`src/rtl/enc8_rr_arbiter.sv`:
```
// -----------------------------------------------------------------------------
// enc8_rr_arbiter
//
// Round-robin arbiter sharing one resource among eight requesters. It sits in
// the display/encoder datapath in place of the fixed highest-bit-wins 8-to-3
// priority encoder. Each grant is registered and held until the holder
// releases it, withdraws its request, or reaches MAX_HOLD consecutive cycles.
// The granted requester is reported three ways: one-hot, binary index, and an
// active-low seven-segment digit.
//
// Handshake: a requester asks by holding req[i]=1. It owns the resource on
// every cycle where gnt[i]=1 (valid=1). It gives the resource back by pulsing
// done=1 or by dropping req[i]. A release edge is also the edge that hands the
// resource to the next winner, so there is no idle cycle between holders.
//
// Parameters:
//   MAX_HOLD   maximum consecutive cycles a grant may be held (legal 1..255)
//
// Ports:
//   clk        clock, all state updates on the rising edge
//   rst        synchronous active-high reset
//   en         arbiter enable; 0 revokes the grant and blanks the display
//   req[7:0]   request lines, req[i]=1 means requester i wants the resource
//   done       current holder releases the resource this cycle
//   gnt[7:0]   registered one-hot grant
//   gnt_id     registered index of the granted requester (0 when no grant)
//   valid      1 while a grant is active
//   seg[6:0]   registered active-low seven-segment code, {g,f,e,d,c,b,a}
//   timeout    one-cycle pulse after a grant is force-released by MAX_HOLD
//   state_dbg  current FSM state (0 = IDLE, 1 = GRANT)
// -----------------------------------------------------------------------------
module enc8_rr_arbiter #(
    parameter int MAX_HOLD = 15
) (
    input  logic       clk,
    input  logic       rst,
    input  logic       en,
    input  logic [7:0] req,
    input  logic       done,
    output logic [7:0] gnt,
    output logic [2:0] gnt_id,
    output logic       valid,
    output logic [6:0] seg,
    output logic       timeout,
    output logic       state_dbg
);

    // Display codes that are not digits.
    localparam logic [6:0] SEG_BLANK = 7'b1111111;
    localparam logic [6:0] SEG_DASH  = 7'b0111111;

    // Hold limit expressed at the width of the hold counter.
    localparam logic [7:0] HOLD_LIMIT = 8'(MAX_HOLD);

    typedef enum logic {
        IDLE  = 1'b0,
        GRANT = 1'b1
    } state_t;

    state_t     state;
    state_t     state_nx;

    logic [2:0] ptr;
    logic [2:0] ptr_nx;
    logic [7:0] hold;
    logic [7:0] hold_nx;

    logic [7:0] gnt_nx;
    logic [2:0] gnt_id_nx;
    logic       valid_nx;
    logic [6:0] seg_nx;
    logic       timeout_nx;

    // Arbitration result.
    logic       win_found;
    logic [2:0] win_idx;
    logic [2:0] cand;

    // Release qualifiers for the current holder.
    logic       holder_req;
    logic       hold_max;
    logic       release_now;
    logic       forced_release;

    // -------------------------------------------------------------------------
    // Seven-segment digit lookup for a requester index.
    // -------------------------------------------------------------------------
    function automatic logic [6:0] digit_seg(input logic [2:0] idx);
        logic [6:0] code;
        case (idx)
            3'd0:    code = 7'b1000000;
            3'd1:    code = 7'b1111001;
            3'd2:    code = 7'b0100100;
            3'd3:    code = 7'b0110000;
            3'd4:    code = 7'b0011001;
            3'd5:    code = 7'b0010010;
            3'd6:    code = 7'b0000010;
            default: code = 7'b1111000;
        endcase
        return code;
    endfunction

    // -------------------------------------------------------------------------
    // Round-robin scan. Candidates are visited from the farthest position
    // (ptr itself) down to the nearest (ptr+1), so the last write that hits
    // is the closest set bit after ptr. ptr is always the last holder (or 7
    // after reset), so the last holder ends up with the lowest priority.
    // -------------------------------------------------------------------------
    always_comb begin
        win_found = 1'b0;
        win_idx   = 3'd0;
        cand      = 3'd0;
        for (int k = 8; k >= 1; k--) begin
            cand = ptr + 3'(k);
            if (req[cand]) begin
                win_found = 1'b1;
                win_idx   = cand;
            end
        end
    end

    // -------------------------------------------------------------------------
    // Release decision for the holder. A timeout is flagged only when the
    // hold limit is the sole reason; an explicit done or a withdrawal on the
    // same edge counts as a normal release.
    // -------------------------------------------------------------------------
    always_comb begin
        holder_req     = req[gnt_id];
        hold_max       = (hold == HOLD_LIMIT);
        release_now    = done || !holder_req || hold_max;
        forced_release = !done && holder_req && hold_max;
    end

    // -------------------------------------------------------------------------
    // Next-state and next-output logic.
    // -------------------------------------------------------------------------
    always_comb begin
        state_nx   = state;
        ptr_nx     = ptr;
        hold_nx    = hold;
        gnt_nx     = gnt;
        gnt_id_nx  = gnt_id;
        valid_nx   = valid;
        seg_nx     = seg;
        timeout_nx = 1'b0;

        if (!en) begin
            // Disable overrides everything but reset; ptr is kept so fairness
            // resumes where it left off.
            state_nx  = IDLE;
            hold_nx   = 8'd0;
            gnt_nx    = 8'd0;
            gnt_id_nx = 3'd0;
            valid_nx  = 1'b0;
            seg_nx    = SEG_BLANK;
        end else begin
            case (state)
                IDLE: begin
                    if (win_found) begin
                        state_nx  = GRANT;
                        ptr_nx    = win_idx;
                        hold_nx   = 8'd1;
                        gnt_nx    = 8'b1 << win_idx;
                        gnt_id_nx = win_idx;
                        valid_nx  = 1'b1;
                        seg_nx    = digit_seg(win_idx);
                    end else begin
                        hold_nx   = 8'd0;
                        gnt_nx    = 8'd0;
                        gnt_id_nx = 3'd0;
                        valid_nx  = 1'b0;
                        seg_nx    = SEG_DASH;
                    end
                end

                GRANT: begin
                    if (release_now) begin
                        timeout_nx = forced_release;
                        if (win_found) begin
                            // Back-to-back handoff; the scan already starts
                            // after the current holder, which may win again
                            // if it is the only requester left.
                            state_nx  = GRANT;
                            ptr_nx    = win_idx;
                            hold_nx   = 8'd1;
                            gnt_nx    = 8'b1 << win_idx;
                            gnt_id_nx = win_idx;
                            valid_nx  = 1'b1;
                            seg_nx    = digit_seg(win_idx);
                        end else begin
                            state_nx  = IDLE;
                            hold_nx   = 8'd0;
                            gnt_nx    = 8'd0;
                            gnt_id_nx = 3'd0;
                            valid_nx  = 1'b0;
                            seg_nx    = SEG_DASH;
                        end
                    end else begin
                        // hold < HOLD_LIMIT <= 255 here, so no wrap.
                        hold_nx = hold + 8'd1;
                    end
                end

                default: begin
                    state_nx  = IDLE;
                    hold_nx   = 8'd0;
                    gnt_nx    = 8'd0;
                    gnt_id_nx = 3'd0;
                    valid_nx  = 1'b0;
                    seg_nx    = SEG_DASH;
                end
            endcase
        end
    end

    // -------------------------------------------------------------------------
    // State and output registers. ptr resets to 7 so requester 0 is scanned
    // first after reset.
    // -------------------------------------------------------------------------
    always_ff @(posedge clk) begin
        if (rst) begin
            state   <= IDLE;
            ptr     <= 3'd7;
            hold    <= 8'd0;
            gnt     <= 8'd0;
            gnt_id  <= 3'd0;
            valid   <= 1'b0;
            seg     <= SEG_BLANK;
            timeout <= 1'b0;
        end else begin
            state   <= state_nx;
            ptr     <= ptr_nx;
            hold    <= hold_nx;
            gnt     <= gnt_nx;
            gnt_id  <= gnt_id_nx;
            valid   <= valid_nx;
            seg     <= seg_nx;
            timeout <= timeout_nx;
        end
    end

    assign state_dbg = (state == GRANT);

endmodule
```
`config.mk`:
```
export PLATFORM = ihp-sg13g2
export DESIGN_NAME = enc8_rr_arbiter
export DESIGN_NICKNAME = d
export VERILOG_FILES = /design/src/rtl/enc8_rr_arbiter.sv
export SDC_FILE = /design/constraint.sdc
export NUM_CORES = 1
export LEC_CHECK = 0
export CAP_MARGIN = 15
export CELL_PAD_IN_SITES_DETAIL_PLACEMENT = 1
export CELL_PAD_IN_SITES_GLOBAL_PLACEMENT = 1
export CORE_ASPECT_RATIO = 1.4
export CORE_MARGIN = 22
export CORE_UTILIZATION = 51
export CTS_CLUSTER_DIAMETER = 100
export CTS_CLUSTER_SIZE = 6
export DETAILED_ROUTE_END_ITERATION = 16
export DONT_BUFFER_PORTS = 1
export MAX_ROUTING_LAYER = Metal4
export PLACE_DENSITY = 0.79
export SETUP_SLACK_MARGIN = 0.2
export SLEW_MARGIN = 40
export SYNTH_ARGS = -nofsm -noshare
export SYNTH_HDL_FRONTEND = slang
export SYNTH_SLANG_ARGS = --single-unit
```
`constraint.sdc`:
```
create_clock -name clk -period 2.18 [get_ports clk]
set_input_delay 0.327 -clock clk [delete_from_list [all_inputs] [get_ports clk]]
set_output_delay 0.327 -clock clk [all_outputs]
set_load 0.01 [all_outputs]
```
`ihp-sg13g2_excerpts/config.mk`:
```
# Some lines of ihp-sg13g2/config.mk
# The design's config.mk overrides what is set with ?=.
export DONT_USE_CELLS += \
sg13g2_lgcp_1 \
sg13g2_sighold \
sg13g2_slgcp_1 \
sg13g2_dfrbp_2
export IO_PLACER_V ?= Metal2
export IO_PLACER_H ?= Metal3
export CORE_MARGIN ?= 17.5
export PLACE_DENSITY ?= 0.65
export MIN_ROUTING_LAYER    ?= Metal2
export MAX_ROUTING_LAYER    ?= Metal5
```
`ihp-sg13g2_excerpts/tech.lef`:
```
# Some lines of ihp-sg13g2/lef/sg13g2_tech.lef
LAYER Metal1
  TYPE ROUTING ;
  DIRECTION HORIZONTAL ;
  PITCH 0.42 ;
  WIDTH 0.16 ;
END Metal1
LAYER Metal2
  TYPE ROUTING ;
  DIRECTION VERTICAL ;
  PITCH 0.48 ;
  WIDTH 0.20 ;
END Metal2
LAYER Metal3
  TYPE ROUTING ;
  DIRECTION HORIZONTAL ;
  PITCH 0.42 ;
  WIDTH 0.20 ;
END Metal3
LAYER Metal4
  TYPE ROUTING ;
  DIRECTION VERTICAL ;
  PITCH 0.48 ;
  WIDTH 0.20 ;
END Metal4
LAYER Metal5
  TYPE ROUTING ;
  DIRECTION HORIZONTAL ;
  PITCH 0.42 ;
  WIDTH 0.20 ;
END Metal5
# Some lines of ihp-sg13g2/lef/sg13g2_stdcell.lef
SITE CoreSite
  CLASS CORE ;
  SIZE 0.48 BY 3.78 ;
END CoreSite
```
`ihp-sg13g2_excerpts/setRC.tcl`:
```
# Some lines of ihp-sg13g2/setRC.tcl
# kohm/um and pF/um, for estimates until the routed wires are extracted.
set_layer_rc -layer Metal2 -resistance 2.53519E-03 -capacitance 1.69121E-04
set_layer_rc -layer Metal3 -resistance 1.54329E-03 -capacitance 1.82832E-04
set_layer_rc -layer Metal4 -resistance 6.31424E-04 -capacitance 1.66454E-04
set_layer_rc -layer Metal5 -resistance 6.84051E-04 -capacitance 8.57431E-05
set_wire_rc -signal -resistance 2.07259E-03 -capacitance 1.73072E-04
set_wire_rc -clock -resistance 2.48603E-03 -capacitance 1.44812E-04
```
`ihp-sg13g2_excerpts/cells.lib`:
```
/* Parts of the Liberty data used for synthesis and timing (excerpt, values as in the source). It
   holds, for a selection of cell families, the type with the most instances after synthesis of the
   first run. It also covers part of the worst setup path after synthesis of the first run. Delay
   tables are given for some arcs of that path. Everything else is left out. */
/* ihp-sg13g2/lib/sg13g2_stdcell_typ_1p20V_25C.lib */
library (sg13g2_stdcell_typ_1p20V_25C) {
  delay_model : table_lookup;
  capacitive_load_unit (1,pf);
  leakage_power_unit : "1pW";
  time_unit : "1ns";
  voltage_unit : "1V";
  nom_temperature : 25;
  nom_voltage : 1.2;
  operating_conditions (sg13g2_stdcell_typ_1p20V_25C) {
    process : 1;
    temperature : 25;
    voltage : 1.2;
  }
  lu_table_template (TIMING_DELAY_7x7ds1) {
    variable_1 : input_net_transition;
    variable_2 : total_output_net_capacitance;
  }
  cell (sg13g2_buf_4) {
    area : 14.5152;
    pin (X) {
      direction : "output";
      function : "A";
      timing () {
        related_pin : "A";
        timing_sense : positive_unate;
        timing_type : combinational;
        cell_fall (TIMING_DELAY_7x7ds1) {
          index_1 ("0.0186, 0.0966, 0.174, 0.3294, 0.6408, 1.263, 2.5074");
          index_2 ("0.001, 0.0936, 0.156, 0.2592, 0.432, 0.72, 1.2");
          values ( \
            "0.0624446, 0.126646, 0.162059, 0.219971, 0.3164, 0.47678, 0.744084", \
            "0.0998451, 0.165055, 0.200625, 0.258456, 0.354944, 0.515315, 0.782426", \
            "0.124525, 0.191821, 0.227359, 0.285247, 0.381483, 0.541902, 0.809068", \
            "0.159644, 0.231784, 0.267445, 0.325087, 0.421314, 0.581694, 0.848629", \
            "0.206049, 0.287523, 0.324136, 0.381138, 0.476863, 0.636349, 0.903047", \
            "0.260422, 0.356317, 0.393672, 0.451581, 0.546171, 0.704788, 0.970741", \
            "0.316414, 0.433542, 0.476436, 0.536923, 0.632485, 0.792146, 1.05667" \
          );
        }
      }
    }
    pin (A) {
      direction : "input";
      capacitance : 0.00370215;
    }
  }
  cell (sg13g2_dfrbpq_1) {
    area : 48.9888;
    cell_leakage_power : 510.516;
    pin (Q) {
      direction : "output";
      function : "IQ";
    }
    pin (CLK) {
      direction : "input";
      capacitance : 0.00276968;
    }
    pin (D) {
      direction : "input";
      capacitance : 0.00141962;
    }
    pin (RESET_B) {
      direction : "input";
      capacitance : 0.00508666;
    }
    ff (IQ,IQN) {
      clear : "RESET_B'";
      clocked_on : "CLK";
      next_state : "D";
    }
  }
  cell (sg13g2_mux2_1) {
    area : 18.144;
    cell_leakage_power : 246.339;
    pin (X) {
      direction : "output";
      function : "(!S*A0)+(S*A1)";
    }
    pin (A0) {
      direction : "input";
      capacitance : 0.00278055;
    }
    pin (A1) {
      direction : "input";
      capacitance : 0.00288461;
    }
    pin (S) {
      direction : "input";
      capacitance : 0.00505031;
    }
  }
  cell (sg13g2_nand2_1) {
    area : 7.2576;
    cell_leakage_power : 81.2456;
    pin (Y) {
      direction : "output";
      function : "!(A*B)";
    }
    pin (A) {
      direction : "input";
      capacitance : 0.00288593;
    }
    pin (B) {
      direction : "input";
      capacitance : 0.00297812;
    }
  }
  cell (sg13g2_nor2_1) {
    area : 7.2576;
    cell_leakage_power : 82.9235;
    pin (Y) {
      direction : "output";
      function : "!(A+B)";
    }
    pin (A) {
      direction : "input";
      capacitance : 0.00304068;
    }
    pin (B) {
      direction : "input";
      capacitance : 0.00291906;
    }
  }
  cell (sg13g2_nor3_1) {
    area : 9.072;
    pin (Y) {
      direction : "output";
      function : "!(A+B+C)";
      timing () {
        related_pin : "C";
        timing_sense : negative_unate;
        timing_type : combinational;
        cell_rise (TIMING_DELAY_7x7ds1) {
          index_1 ("0.0186, 0.0966, 0.174, 0.3294, 0.6408, 1.263, 2.5074");
          index_2 ("0.001, 0.0234, 0.039, 0.0648, 0.108, 0.18, 0.3");
          values ( \
            "0.05497, 0.255903, 0.392517, 0.618077, 0.995398, 1.62475, 2.67217", \
            "0.079928, 0.28532, 0.42247, 0.648649, 1.02742, 1.6559, 2.70405", \
            "0.0963977, 0.315647, 0.452484, 0.678887, 1.0568, 1.68655, 2.73439", \
            "0.11943, 0.375461, 0.516709, 0.74326, 1.12112, 1.75048, 2.79877", \
            "0.152682, 0.473243, 0.633798, 0.873176, 1.25466, 1.88333, 2.93113", \
            "0.200094, 0.611651, 0.809913, 1.09075, 1.50509, 2.14683, 3.19143", \
            "0.268871, 0.802406, 1.05985, 1.41127, 1.91209, 2.6306, 3.7215" \
          );
        }
      }
    }
    pin (A) {
      direction : "input";
      capacitance : 0.00301098;
    }
    pin (B) {
      direction : "input";
      capacitance : 0.00302226;
    }
    pin (C) {
      direction : "input";
      capacitance : 0.00289876;
    }
  }
  cell (sg13g2_o21ai_1) {
    area : 9.072;
    cell_leakage_power : 126.64;
    pin (Y) {
      direction : "output";
      function : "!((A1+A2)*B1)";
    }
    pin (A1) {
      direction : "input";
      capacitance : 0.00337155;
    }
    pin (A2) {
      direction : "input";
      capacitance : 0.0033406;
    }
    pin (B1) {
      direction : "input";
      capacitance : 0.00320963;
    }
  }
}
```
### Word level (Yosys, flattened, before mapping)

Cells that the tools add are included.

| word-level totals | value |
|---|---|
| input bits | 12 |
| output and inout port bits | 21 |
| word-level logic and storage cells | 102 |
| flip-flop bits (word level) | 32 |

| cells by class | value |
|---|---|
| shift-type cells | 1 |
| multiplexer cells | 55 |
| reductions and logical operators | 10 |
| equality and inequality tests | 8 |
| $add $sub $neg | 8 |
| bitwise logic cells | 3 |
| magnitude comparators | 9 |

Operators by type and width:

| cell | number |
|---|---|
| case mux 7 bit (7 select lines) | 1 |
| < comparator 3 x 4 -> 1 bit (second input constant) | 9 |
| two-way mux 3 bit | 12 |
| case mux 8 bit (2 select lines) | 2 |
| binary-select mux 1 bit (select 3 bit) | 9 |
| two-way mux 8 bit | 3 |
| two-way mux 1 bit | 21 |
| two-way mux 7 bit | 2 |
| case mux 7 bit (2 select lines) | 1 |
| adder 3 bit (second input constant) | 4 |
| case mux 3 bit (2 select lines) | 2 |
| equality test 3 bit (second input constant) | 3 |
| adder 8 x 1 -> 8 bit (second input constant) | 1 |
| equality test 8 x 4 -> 1 bit (second input constant) | 1 |
| left shift 1 x 3 -> 8 bit (first input constant) | 1 |
| adder 3 x 2 -> 3 bit (second input constant) | 2 |
| equality test 3 x 2 -> 1 bit (second input constant) | 2 |
| case mux 1 bit (2 select lines) | 2 |
| OR reduction 4 bit | 1 |
| adder 3 x 1 -> 3 bit (second input constant) | 1 |
| equality test 3 x 1 -> 1 bit (second input constant) | 1 |
| zero test 3 bit | 1 |
| inverter 1 bit | 3 |
| logical AND 1 bit | 2 |
| other kinds (5) | 7 |

### Logic depth before layout (Yosys ltp)

Gate-level depths: netlist of the first run.

| logic depth | value |
|---|---|
| word-level depth | 15 |
| depth in mapped cells | 11 |
| depth with buffers taken out | 8 |

### Worst setup path before layout of the first run

Ideal clock, no wire load.

| timing path | value |
|---|---|
| kind | input to register |
| start point | input req[1] |
| end point | register seg[3] |
| arrival | 1.456 ns |
| setup slack | 0.586 ns |
| cell stages on the path | 10 |
| data required time | 2.042 ns |
| path buffers | 2 |
| setup time | 0.138 ns |
| cells stage by stage | buf_4 mux4_1 mux2_2 nor2_1 a21oi_1 nor3_1 o21ai_1 buf_4 xnor2_1 a221oi_1 |

| on the way | value |
|---|---|
| longest elaborated chain between the ends | 15 |
| elaborated cells on any way between the ends | 49 |
| those cells by class | eq/ne (7); mux (38); reduce/logical (4) |

RTL lines:

| element | line | source |
|---|---|---|
| start, declared | 38 | `input logic [7:0] req,` |
| binary-select mux 1 bit (select 3 bit) | 115 | `if (req[cand]) begin` |
| two-way mux 1 bit (not written as such) | 115 |  |
| two-way mux 3 bit (8 in a row) | 115 |  |
| equality test 3 bit (tied with other cells) | 90 | `case (idx)` |
| case mux 7 bit (7 select lines) | 90 |  |
| two-way mux 7 bit | 159, 179 |  |
| two-way mux 7 bit | 177 | `if (release_now) begin` |
| case mux 7 bit (2 select lines) | 157 | `case (state)` |
| end signal, assigned | 237 | `seg <= seg_nx;` |
| end, declared | 43 | `output logic [6:0] seg,` |

Parallel ways exist; a longest one is shown, timed or not. The select of a mux whose other input is x is not followed.
A chain may end at the register's enable or synchronous reset.

### Worst setup path in the final report of the first run

| timing path | value |
|---|---|
| start point | register ptr[2] |
| end point | register seg[0] |

| on the way | value |
|---|---|
| longest elaborated chain between the ends | 15 |
| elaborated cells on any way between the ends | 50 |
| those cells by class | add/sub (7); eq/ne (6); mux (36); reduce/logical (1) |

RTL lines:

| element | line | source |
|---|---|---|
| start, declared | 63 | `logic [2:0] ptr;` |
| start signal, assigned | 232 | `ptr <= ptr_nx;` |
| adder 3 bit / binary-select mux 1 bit (select 3 bit) (equally long branches) | 114, 115 |  |
| binary-select mux 1 bit (select 3 bit) / two-way mux 1 bit (equally long branches) | 115 |  |
| two-way mux 1 bit (not written as such) / two-way mux 3 bit (equally long branches) | 115 |  |
| two-way mux 3 bit (7 in a row) | 115 |  |
| equality test 3 bit (tied with other cells) | 90 |  |
| case mux 7 bit (7 select lines) | 90 |  |
| two-way mux 7 bit * | 159, 179 |  |
| two-way mux 7 bit | 177 |  |
| case mux 7 bit (2 select lines) * | 157 |  |

Every way passes the cells marked *; elsewhere a longest branch is shown, timed or not. The select of a mux whose other input is x is not followed.

### Use of the excerpt's cells after synthesis of the first run

Instances and area:

| library cell | number | area (sq um) |
|---|---|---|
| nor2_1 | 33 | 239.5 |
| dfrbpq_1 | 32 | 1567.6 |
| nand2_1 | 28 | 203.2 |
| o21ai_1 | 23 | 208.7 |
| mux2_1 | 15 | 272.2 |
| nor3_1 | 9 | 81.6 |
| buf_4 | 4 | 58.1 |
| other types (32) | 168 | 2276.6 |
| all cells | 312 | 4907.5 |

### Cell delays on the worst setup path before layout of the first run

Ideal clock, no wire load.

| launch | value |
|---|---|
| kind | input to register |
| input arrival | 0.3270 ns |

Arc by arc:

| library cell | arc | transitions | input slew (ns) | output load (pF) | arc delay (ns) |
|---|---|---|---|---|---|
| buf_4 | A to X | fall to fall | 0.0000 | 0.0277 | 0.0720 |
| mux4_1 | A3 to X | fall to fall | 0.0352 | 0.0111 | 0.2147 |
| mux2_2 | A1 to X | fall to fall | 0.0633 | 0.0112 | 0.1558 |
| nor2_1 | A to Y | fall to rise | 0.0493 | 0.0031 | 0.0638 |
| a21oi_1 | A2 to Y | rise to fall | 0.0489 | 0.0056 | 0.0749 |
| nor3_1 | C to Y | fall to rise | 0.0559 | 0.0035 | 0.0892 |
| o21ai_1 | A1 to Y | rise to fall | 0.0884 | 0.0130 | 0.1253 |
| buf_4 | A to X | fall to fall | 0.0987 | 0.0323 | 0.1226 |
| xnor2_1 | B to Y | fall to fall | 0.0413 | 0.0030 | 0.0893 |
| a221oi_1 | B2 to Y | fall to rise | 0.0468 | 0.0014 | 0.1214 |

| at the end point | value |
|---|---|
| arrival | 1.4560 ns |
| data required time | 2.0418 ns |
| setup slack | 0.5858 ns |

==> results.sh, run 1 <==
export IMPL_largest_net_degree_at_the_start_of_global_routing=15
export IMPL_antennaDiodeCount=0
export IMPL_cts_root_buffer_cell="sg13g2_buf_4"
export IMPL_yosysTopAreaCell="sg13g2_dfrbpq_1"
export IMPL_crit_path_cell_trace="buf_2, mux4_1, mux2_2, or4_1, a221oi_1, or2_2, a21oi_2, mux2_1, o21ai_1"
export IMPL_worstPathMaxFanout=8
export IMPL_place_congestion=0.580
export IMPL_grt_setup_unrepaired="false"
export IMPL_timing_critical_path_required_ns=2.27
export IMPL_dr_total_vias=2307
export IMPL_metal3_wirelength_um=3900
export IMPL_gr_usage_all_layers_pct=9.67
export IMPL_worst_ir_drop_vdd_v=0.00349
export IMPL_start_util_pct=52.4
export IMPL_clk_latency_ns=0.23
export IMPL_totalWireLength_um=9940
export IMPL_critical_path_endpoint_type="register"
export IMPL_synth_comb_area_leader="simple AND/OR/NAND/NOR gates"
export IMPL_worst_hold_path_type="in -> reg"
export IMPL_setup_tns_ns=0
export IMPL_slew_viol_final=0
export IMPL_via_count_normalized_by_instance_count=6.48
export IMPL_critical_path_class="reg -> reg"
export IMPL_post_synth_mux_area_share_pct=17.7
export IMPL_floorplan_io_pins=33
export IMPL_vias_in_the_first_global_route=2373
export IMPL_yosysTopAreaCellShare_pct=31.9
export IMPL_max_freq_mhz=536
export IMPL_p_sw_share_pct=35.3
export IMPL_global_route_wire_length_before_repair_um=15800
export IMPL_detail_route_drc_violations=0
export IMPL_cts_sinks=32
export IMPL_postPlaceCellArea_um2=4920
export IMPL_synth_cell_type_count=39
export IMPL_design_area_um2=5100
export IMPL_worst_slew_margin_rel_pct=86.9
export IMPL_metal2Wirelength_um=5650
export IMPL_power_net_switching_uw=973
export IMPL_dieHeight_um=160
export IMPL_placement_io_buffers=0
export IMPL_synth_area_leaders="sg13g2_dfrbpq_1, sg13g2_mux4_1, sg13g2_mux2_1"
export IMPL_p_int_uw=1790
export IMPL_floorplan_die_width_um=127
export IMPL_synth_ff_type="sg13g2_dfrbpq_1"
export IMPL_power_combinational_fraction_pct=52.1
export IMPL_hpwlAfterDp_um=7950
export IMPL_synthToLayoutAreaGrowth_pct=3.92
export IMPL_initial_drt_markers=159
export IMPL_cpMaxStageDelayCell="sg13g2_dfrbpq_1"
export IMPL_postSynthCellCount=312
export IMPL_placeable_core_region_um2=9360
export IMPL_postSynthAreaPerCell_um2=15.7
export IMPL_power_frac_clock_pct=10.4
export IMPL_post_synth_top_count_cell="sg13g2_nor2_1"
export IMPL_tritoncts="built"
export IMPL_netlist_area_um2=4910
export IMPL_cp_arrival_ns=1.96
export IMPL_worst_path_largest_cell_delay_ns=0.32
export IMPL_start_kind="register"
export IMPL_detailedRoute_firstPassIterationCount=4
export IMPL_timing_clock_skew_ns=0.00998
export IMPL_ys_ff_latch=32
export IMPL_synthXorXnorAreaFrac_pct=3.25
export IMPL_row_count=30
export IMPL_num_tap_cells=0
export IMPL_final_antenna_net_count=0
export IMPL_die_area_um2=20300
export IMPL_power_leakage_uw=0.253
export IMPL_ctsHtreeMaxLevel=3
export IMPL_cellPowerDensity_nw_per_um2=541
export IMPL_grt_overflow_total=0
export IMPL_clock_tree_buffer_depth=2
export IMPL_finalSetupViolations=0
export IMPL_numCtsBuffers=9
export IMPL_share_of_the_yosys_chip_area_belonging_to_registers_pct=31.9
export IMPL_hold_worst_slack_ns=0.193
export IMPL_period_needed_ns=1.86
export IMPL_drive_above_1_share_pct=9.83
export IMPL_number_of_antenna_violations_at_the_first_check_in_global_routing=0
export IMPL_count_of_warnings_emitted_by_yosys=1
export IMPL_synth_simple_gate_area_share_pct=23.4
export IMPL_finalHoldViolations=0
export IMPL_post_route_period_util_pct=85.5
export IMPL_synth_top_cells_by_count="sg13g2_nor2_1, sg13g2_dfrbpq_1, sg13g2_nand2_1, sg13g2_o21ai_1, sg13g2_mux2_1"
export IMPL_run_status="finished clean"
export IMPL_cap_violations=0
export IMPL_synth_compound_area_share_pct=13.7
export IMPL_design_final_nets=370
export IMPL_drt_wirelength_per_cell_um=27.9
export IMPL_route_metal4_wl_um=397
export IMPL_seqPwrFrac_pct=37.4
export IMPL_clk_pin_slew_worst_setup_hold_paths_ns=0.05
export IMPL_max_slew_worst_pin_slew_ns=0.329
export IMPL_drv_fanout=0
## final cells by class
class,instances,area [µm²]
Multi-Input combinational cell,239,2850
Timing Repair Buffer,28,221
Clock buffer,9,131
Fill cell,664,4260
Tie cell,32,232
Inverter,16,94.3
Sequential cell,32,1570
## stage by stage
| stage | total power (µW) | util [%] | instances | setup slack, ns |
|---|---|---|---|---|
| 4_1_cts | 2750 | 53.9 | 350 | 0.237 |
| 3_3_place_gp | 2420 | 52.5 | 341 | 0.252 |
| 3_5_place_dp | 2450 | 52.5 | 341 | 0.199 |
| 2_1_floorplan | 2260 | - | 343 | 0.586 |
| 5_1_grt | 2940 | 54.5 | 356 | 0.202 |
| 6_report | 2760 | 54.5 | 356 | 0.315 |
## registers in the layout (all words and copies together), names as in the netlist
| name | count |
|---|---|
| gnt | 8 |
| gnt_id | 3 |
| hold | 8 |
| ptr | 3 |
| seg | 7 |
| state_dbg | 1 |
| timeout | 1 |
| valid | 1 |
## worst paths after layout
kind | end | from | depth (start not counted) | slack [ns]
max reg2reg | seg[0] | ptr[2] | 9 | 0.32
max | seg[0] | ptr[2] | 9 | 0.32
min | ptr[2] | rst | 1 | 0.19
min reg2reg | gnt[4] | gnt[4] | 2 | 0.32
## cells by family after synthesis
logic type             Yosys count
XOR/XNOR                        11
AND/OR/NAND/NOR                132
AO/OA/AOI/OAI                   63
buffers and inverters           40
other                            1
flip-flops                      32
multiplexers                    33
## power groups by stage
stage	Sequential, µW	Combinational, µW	Clock [µW]
floorplan	1010	1250	0
finish	1030	1440	288
detailed placement	1060	1390	0
global route	1050	1570	316
global placement	1050	1370	0
CTS	1050	1400	296
## critical path: cells and delay by family (launching register included)
family | cells | cell delay [ns]
multiplexers | 3 | 0.53
AND/OR/NAND/NOR | 2 | 0.39
flip-flops | 1 | 0.32
AO/OA/AOI/OAI | 3 | 0.29
buffers and inverters | 1 | 0.20
## repair_timing
item | 4_1_cts | 5_1_grt
gates resized for setup | 1 | 3
pin swaps | 0 | 3
hold buffers | 0 | 0
setup buffers | 0 | 6
setup endpoints to repair | 7 | 12
## per-layer routing
| layer | up-vias | track usage, % | share of wire [%] |
|---|---|---|---|
| Metal5 | - | - | 0 |
| Metal4 | 0 | 0 | 4.0 |
| Metal3 | 60 | 9.55 | 39 |
| Metal2 | 1062 | 19.5 | 57 |
| Metal1 | 1185 | - | - |
## placed cells by master (no fill, tap or decap), types with 10 or more instances in the layout
cell,instances
sg13g2_o21ai_1,23
sg13g2_nand2b_1,12
sg13g2_buf_4,10
sg13g2_dfrbpq_1,31
sg13g2_a22oi_1,12
sg13g2_tiehi,32
sg13g2_mux4_1,13
sg13g2_a21o_1,11
sg13g2_inv_1,14
sg13g2_buf_1,21
sg13g2_mux2_1,15
sg13g2_nand2_1,28
sg13g2_nor2_1,33
No activity file was read; power rests on OpenSTA's default activity.
==> run 2, diff against run 1 <==
--- a/config.mk
+++ b/config.mk
@@ -10,13 +10,14 @@
 export CELL_PAD_IN_SITES_GLOBAL_PLACEMENT = 1
 export CORE_ASPECT_RATIO = 1.4
 export CORE_MARGIN = 22
-export CORE_UTILIZATION = 51
+export CORE_UTILIZATION = 52
+export CTS_BUF_LIST = sg13g2_buf_4
 export CTS_CLUSTER_DIAMETER = 100
 export CTS_CLUSTER_SIZE = 6
 export DETAILED_ROUTE_END_ITERATION = 16
 export DONT_BUFFER_PORTS = 1
 export MAX_ROUTING_LAYER = Metal4
-export PLACE_DENSITY = 0.79
+export PLACE_DENSITY = 0.8
 export SETUP_SLACK_MARGIN = 0.2
 export SLEW_MARGIN = 40
 export SYNTH_ARGS = -nofsm -noshare
==> results.sh, run 2 (synthesis gave the netlist of run 1 again) <==
export IMPL_run_status="finished clean"
export IMPL_cap_violations=0
export IMPL_design_final_nets=370
export IMPL_power_frac_clock_pct=10.3
export IMPL_tritoncts="built"
export IMPL_synthToLayoutAreaGrowth_pct=4.25
export IMPL_critical_path_class="reg -> reg"
export IMPL_finalHoldViolations=0
export IMPL_placement_io_buffers=0
export IMPL_start_util_pct=53.0
export IMPL_metal2Wirelength_um=6070
export IMPL_gr_usage_all_layers_pct=9.81
export IMPL_numCtsBuffers=9
export IMPL_cellPowerDensity_nw_per_um2=546
export IMPL_post_route_period_util_pct=83.6
export IMPL_detail_route_drc_violations=0
export IMPL_global_route_wire_length_before_repair_um=16100
export IMPL_worst_slew_margin_rel_pct=86.3
export IMPL_row_count=30
export IMPL_dieHeight_um=159
export IMPL_period_needed_ns=1.82
export IMPL_power_leakage_uw=0.246
export IMPL_cts_hold_buf=0
export IMPL_cts_root_buffer_cell="sg13g2_buf_4"
export IMPL_worst_hold_path_type="in -> reg"
export IMPL_worst_ir_drop_vdd_v=0.00573
export IMPL_metal3_wirelength_um=3870
export IMPL_setup_tns_ns=0
export IMPL_p_sw_share_pct=35.4
export IMPL_final_antenna_net_count=0
export IMPL_timing_clock_skew_ns=0.00443
export IMPL_slew_viol_final=0
export IMPL_floorplan_die_width_um=126
export IMPL_hpwlAfterDp_um=8030
export IMPL_power_net_switching_uw=989
export IMPL_critical_path_endpoint_type="register"
export IMPL_finalPower_uw=2790
export IMPL_worstPathMaxFanout=8
export IMPL_placed_cells=343
export IMPL_clk_pin_slew_worst_setup_hold_paths_ns=0.04
export IMPL_cts_sinks=32
export IMPL_dr_total_vias=2316
export IMPL_place_worst_setup_slack_ns=0.195
export IMPL_via_count_normalized_by_instance_count=6.51
export IMPL_antennaDiodeCount=0
export IMPL_clock_tree_buffer_depth=2
export IMPL_grt_overflow_total=0
export IMPL_largest_net_degree_at_the_start_of_global_routing=15
export IMPL_fin_cells=356
export IMPL_totalWireLength_um=10100
export IMPL_drive_above_1_share_pct=10.1
export IMPL_final_core_util_pct=55.3
export IMPL_most_common_layout_cells="sg13g2_nor2_1, sg13g2_tiehi, sg13g2_dfrbpq_1, sg13g2_nand2_1, sg13g2_o21ai_1"
export IMPL_mostFrequentLayoutCell="sg13g2_nor2_1"
export IMPL_max_freq_mhz=548
export IMPL_vias_in_the_first_global_route=2438
export IMPL_postLayoutSetupSlackWorst_ns=0.357
export IMPL_die_area_um2=20000
export IMPL_route_metal4_wl_um=200
export IMPL_reg_top3="gnt: 8 flops, hold: 8 flops, seg: 7 flops"
export IMPL_start_kind="register"
export IMPL_power_combinational_fraction_pct=52.5
export IMPL_timing_critical_path_required_ns=2.26
export IMPL_number_of_antenna_violations_at_the_first_check_in_global_routing=0
export IMPL_seqPwrFrac_pct=37.2
export IMPL_placeable_core_region_um2=9250
export IMPL_clk_latency_ns=0.22
export IMPL_place_congestion=0.585
export IMPL_max_slew_worst_pin_slew_ns=0.344
export IMPL_p_int_uw=1800
export IMPL_floorplan_io_pins=33
export IMPL_num_tap_cells=0
export IMPL_drt_wirelength_per_cell_um=28.5
export IMPL_finalSetupViolations=0
export IMPL_detailedRoute_firstPassIterationCount=4
export IMPL_drv_fanout=0
export IMPL_grt_setup_unrepaired="false"
export IMPL_cp_arrival_ns=1.90
export IMPL_initial_drt_markers=135
export IMPL_ctsHtreeMaxLevel=3
## run 2: cell types whose count changed in the layout (fill, tap and decap cells not counted)
| cell | previous run | this run |
|---|---|---|
| sg13g2_dfrbpq_2 | 1 | 2 |
| sg13g2_dfrbpq_1 | 31 | 30 |
| sg13g2_buf_2 | 6 | 5 |
| sg13g2_buf_8 | 0 | 1 |
## run 2: through the flow
stage / hold WS [ns] / area [µm²]
after global placement: 0.312 / 4940
after floorplan: 0.288 / 5130
after CTS: 0.196 / 5080
final: 0.207 / 5120
after detailed placement: 0.316 / 4940
after global routing: 0.193 / 5120
## run 2: final cells by class
class	count	area (µm²)
Clock buffer	9	131
Fill cell	646	4140
Inverter	16	94.3
Multi-Input combinational cell	239	2850
Sequential cell	32	1570
Tie cell	32	232
Timing Repair Buffer	28	236
## run 2: metal layers
layer / track usage (%) / part of all wire, %
Metal2: 20.1 / 60
Metal3: 9.47 / 38
Metal4: 0 / 2.0
Metal5: - / 0
## run 2: final timing paths
kind / from / endpoint / slack (ns) / cells after the start
setup / recovery: ptr[1] / seg[3] / 0.36 / 11
hold / removal: rst / ptr[2] / 0.21 / 1
setup reg to reg: ptr[1] / seg[3] / 0.36 / 11
hold reg to reg: gnt[2] / gnt[2] / 0.32 / 2
## run 2: what timing repair did
item | 4_1_cts | 5_1_grt
resized for setup | 0 | 8
setup endpoints to repair | 1 | 19
setup buffers | 2 | 2
cloned | 0 | 0
pin swaps | 1 | 1
## run 2: critical path: stages (launching register included)
cell	delay, ns
sg13g2_dfrbpq_2	0.26
sg13g2_buf_8	0.12
sg13g2_buf_1	0.10
sg13g2_nand2b_1	0.10
sg13g2_nor2_1	0.05
sg13g2_o21ai_1	0.16
sg13g2_a22oi_1	0.17
sg13g2_nor3_1	0.15
sg13g2_o21ai_1	0.17
sg13g2_buf_1	0.12
sg13g2_or2_1	0.14
sg13g2_a221oi_1	0.15
## run 2: power by group through the flow
stage          clock [µW]  combinational [µW]  sequential [µW]
2_1_floorplan           0                1250             1010
3_3_place_gp            0                1380             1050
3_5_place_dp            0                1410             1050
4_1_cts               296                1430             1040
5_1_grt               320                1590             1050
6_report              287                1470             1040
==> run 3, diff against run 2 <==
--- a/config.mk
+++ b/config.mk
@@ -5,19 +5,20 @@
 export SDC_FILE = /design/constraint.sdc
 export NUM_CORES = 1
 export LEC_CHECK = 0
+export ABC_AREA = 1
 export CAP_MARGIN = 15
 export CELL_PAD_IN_SITES_DETAIL_PLACEMENT = 1
 export CELL_PAD_IN_SITES_GLOBAL_PLACEMENT = 1
 export CORE_ASPECT_RATIO = 1.4
 export CORE_MARGIN = 22
-export CORE_UTILIZATION = 52
+export CORE_UTILIZATION = 44
 export CTS_BUF_LIST = sg13g2_buf_4
 export CTS_CLUSTER_DIAMETER = 100
 export CTS_CLUSTER_SIZE = 6
 export DETAILED_ROUTE_END_ITERATION = 16
 export DONT_BUFFER_PORTS = 1
 export MAX_ROUTING_LAYER = Metal4
-export PLACE_DENSITY = 0.8
+export PLACE_DENSITY = 0.75
 export SETUP_SLACK_MARGIN = 0.2
 export SLEW_MARGIN = 40
 export SYNTH_ARGS = -nofsm -noshare
==> constraint.sdc (replaced) <==
create_clock -name clk -period 1.5 [get_ports clk]
set_input_delay 0.225 -clock clk [delete_from_list [all_inputs] [get_ports clk]]
set_output_delay 0.225 -clock clk [all_outputs]
set_load 0.01 [all_outputs]
==> results.sh, run 3 <==
export IMPL_cts_sinks=32
export IMPL_post_route_period_util_pct=121
export IMPL_final_antenna_net_count=0
export IMPL_mostFrequentLayoutCell="sg13g2_buf_1"
export IMPL_gr_usage_all_layers_pct=12.2
export IMPL_violations="negative setup slack"
export IMPL_hold_path_end="ptr[2]"
export IMPL_most_common_layout_cells="sg13g2_buf_1, sg13g2_nand2_2, sg13g2_nand2_1, sg13g2_tiehi"
export IMPL_floorplan_die_width_um=123
export IMPL_synthToLayoutAreaGrowth_pct=45.6
export IMPL_postSynthCellCount=300
export IMPL_tritoncts="built"
export IMPL_initial_drt_markers=142
export IMPL_via_count_normalized_by_instance_count=5.86
export IMPL_route_metal4_wl_um=899
export IMPL_clk_latency_ns=0.23
export IMPL_number_of_antenna_violations_at_the_first_check_in_global_routing=0
export IMPL_cts_root_buffer_cell="sg13g2_buf_4"
export IMPL_detailedRoute_firstPassIterationCount=4
export IMPL_start_kind="register"
export IMPL_drive_above_1_share_pct=33.9
export IMPL_cap_violations=0
export IMPL_regToRegSetupSlack_ns=-0.31
export IMPL_yosysTopAreaCellShare_pct=40.5
export IMPL_largest_net_degree_at_the_start_of_global_routing=9
export IMPL_share_of_the_yosys_chip_area_belonging_to_registers_pct=40.5
export IMPL_period_needed_ns=1.81
export IMPL_count_of_warnings_emitted_by_yosys=1
export IMPL_global_route_wire_length_before_repair_um=18100
export IMPL_antennaDiodeCount=0
export IMPL_totalWireLength_um=12900
export IMPL_max_slew_worst_pin_slew_ns=0.211
export IMPL_detail_route_drc_violations=0
export IMPL_holdPathStages=2
export IMPL_placement_io_buffers=0
export IMPL_slew_viol_final=0
export IMPL_post_synth_top_count_cell="sg13g2_nand2_1"
export IMPL_drt_wirelength_per_cell_um=27.5
export IMPL_critical_path_endpoint_type="register"
export IMPL_fin_cells=469
export IMPL_finalSetupViolations=24
export IMPL_clk_pin_slew_worst_setup_hold_paths_ns=0.05
export IMPL_ys_ff_latch=32
export IMPL_critical_path_class="reg -> reg"
export IMPL_metal3_wirelength_um=4000
export IMPL_postSynthAreaPerCell_um2=12.9
export IMPL_max_freq_mhz=551
export IMPL_place_congestion=0.585
export IMPL_drv_fanout=0
export IMPL_synth_top_cells_by_count="sg13g2_nand2_1, sg13g2_dfrbpq_1, sg13g2_inv_1, sg13g2_nor2_1"
export IMPL_cp_arrival_ns=1.91
export IMPL_hpwlAfterDp_um=7670
export IMPL_design_final_nets=476
export IMPL_synth_cell_type_count=27
export IMPL_cts_hold_buf=0
export IMPL_finalHoldViolations=0
export IMPL_clock_tree_buffer_depth=2
export IMPL_synth_area_leaders="sg13g2_dfrbpq_1, sg13g2_nand2_1, sg13g2_nand2_2"
export IMPL_dr_total_vias=2748
export IMPL_grt_setup_unrepaired="true"
export IMPL_worst_r2r_startpoint="ptr[0]"
export IMPL_vias_in_the_first_global_route=2579
export IMPL_start_util_pct=44.6
export IMPL_die_area_um2=19100
export IMPL_metal2Wirelength_um=8010
export IMPL_timing_critical_path_required_ns=1.59
export IMPL_synth_ff_type="sg13g2_dfrbpq_1"
export IMPL_yosysTopAreaCell="sg13g2_dfrbpq_1"
export IMPL_run_status="complete, but fails checks"
export IMPL_placeable_core_region_um2=8680
export IMPL_worst_hold_path_type="in -> reg"
export IMPL_worstPathMaxFanout=8
export IMPL_netlist_area_um2=3880
export IMPL_floorplan_io_pins=33
export IMPL_worst_slew_margin_rel_pct=91.6
export IMPL_numCtsBuffers=9
export IMPL_postLayoutSetupSlackWorst_ns=-0.313
export IMPL_ctsHtreeMaxLevel=3
export IMPL_hold_start="rst"
export IMPL_reg_top3="gnt: 8 flops, hold: 8 flops, seg: 7 flops"
export IMPL_placed_cells=403
export IMPL_r2r_end="ptr[1]"
export IMPL_worst_r2r_cell_count=20
export IMPL_dieHeight_um=155
export IMPL_timing_clock_skew_ns=0.0108
export IMPL_num_tap_cells=0
export IMPL_row_count=29
export IMPL_grt_overflow_total=0
## run 3: cell count changes in the layout (fill, tap and decap cells not counted), moves of 13 or more
| cell | previous run | this run |
|---|---|---|
| sg13g2_buf_1 | 21 | 90 |
| sg13g2_nand2_2 | 1 | 55 |
| sg13g2_buf_2 | 5 | 25 |
| sg13g2_nor2_1 | 33 | 15 |
| sg13g2_nand3_1 | 5 | 22 |
| sg13g2_mux2_1 | 15 | 0 |
| sg13g2_nor2_2 | 1 | 16 |
| sg13g2_inv_1 | 14 | 27 |
| sg13g2_mux4_1 | 13 | 0 |
## run 3: layout make-up
type / instances / area, µm²
inverter: 37 / 261
sequential: 32 / 1580
multi-input combinational: 226 / 2250
timing repair buffer: 126 / 1150
clock inverter: 7 / 38.1
tie: 32 / 232
clock buffer: 9 / 131
fill: 663 / 3040
## run 3: critical path, cell delays in order, from the launching register on
cell,delay (ns)
sg13g2_dfrbpq_2,0.25
sg13g2_inv_4,0.06
sg13g2_buf_1,0.07
sg13g2_nand2_1,0.04
sg13g2_nand2_2,0.06
sg13g2_nand2_1,0.06
sg13g2_nand2_2,0.05
sg13g2_nand2_2,0.04
sg13g2_nand2_2,0.08
sg13g2_buf_1,0.08
sg13g2_buf_2,0.08
sg13g2_nor3_2,0.08
sg13g2_nand4_1,0.17
sg13g2_inv_1,0.11
sg13g2_nor2_2,0.07
sg13g2_inv_2,0.05
sg13g2_nor2_2,0.05
sg13g2_inv_2,0.06
sg13g2_buf_1,0.09
sg13g2_o21ai_1,0.06
sg13g2_o21ai_1,0.05
## run 3: how the worst max path moves through the flow
| stage | start | end | slack (ns) | cells past startpoint |
|---|---|---|---|---|
| after floorplan | ptr[0] | gnt[7] | 0.04 | 17 |
| after global placement | ptr[0] | seg[0] | -0.26 | 18 |
| after detailed placement | ptr[0] | seg[3] | -0.28 | 18 |
| after CTS | ptr[0] | seg[0] | -0.17 | 19 |
| after global routing | ptr[0] | ptr[1] | -0.45 | 20 |
| final | ptr[0] | ptr[1] | -0.31 | 20 |
## run 3: timing repair
item | 4_1_cts | 5_1_grt
pin swaps | 28 | 15
endpoints found under the setup margin | 31 | 31
gates cloned | 0 | 0
setup buffers | 37 | 13
resized for setup | 50 | 40
endpoints found under the hold margin | 0 | 0
## run 3: kinds of logic after synthesis
group | after synthesis | share of synthesized area [%]
buf+inv | 41 | 7.82
compound gates | 49 | 11.9
flops | 32 | 40.5
simple gates | 172 | 37.7
other cells | 1 | 0.187
xor+xnor | 5 | 1.87
## run 3: layer usage
layer   part of all wire [%]  track usage (%)
Metal5                     0                -
Metal4                   7.0            0.627
Metal2                    62             28.1
Metal3                    31             9.02
## run 3: through the flow
step | instance area (µm²) | util [%] | setup WS [ns] | setup TNS (ns) | hold WS (ns)
global route | 5640 | 65.0 | -0.453 | -8.79 | 0.103
finish | 5640 | 65.0 | -0.313 | -5.75 | 0.111
floorplan | 4160 | - | 0.0405 | 0 | 0.271
CTS | 5390 | 62.1 | -0.169 | -2.55 | 0.101
detailed placement | 4690 | 54.0 | -0.281 | -4.28 | 0.292
global placement | 4690 | 54.0 | -0.257 | -4.04 | 0.289
Power of run 3 is not shown: default switching activity piles up to over one toggle a cycle in this logic, so the estimate is an artifact.
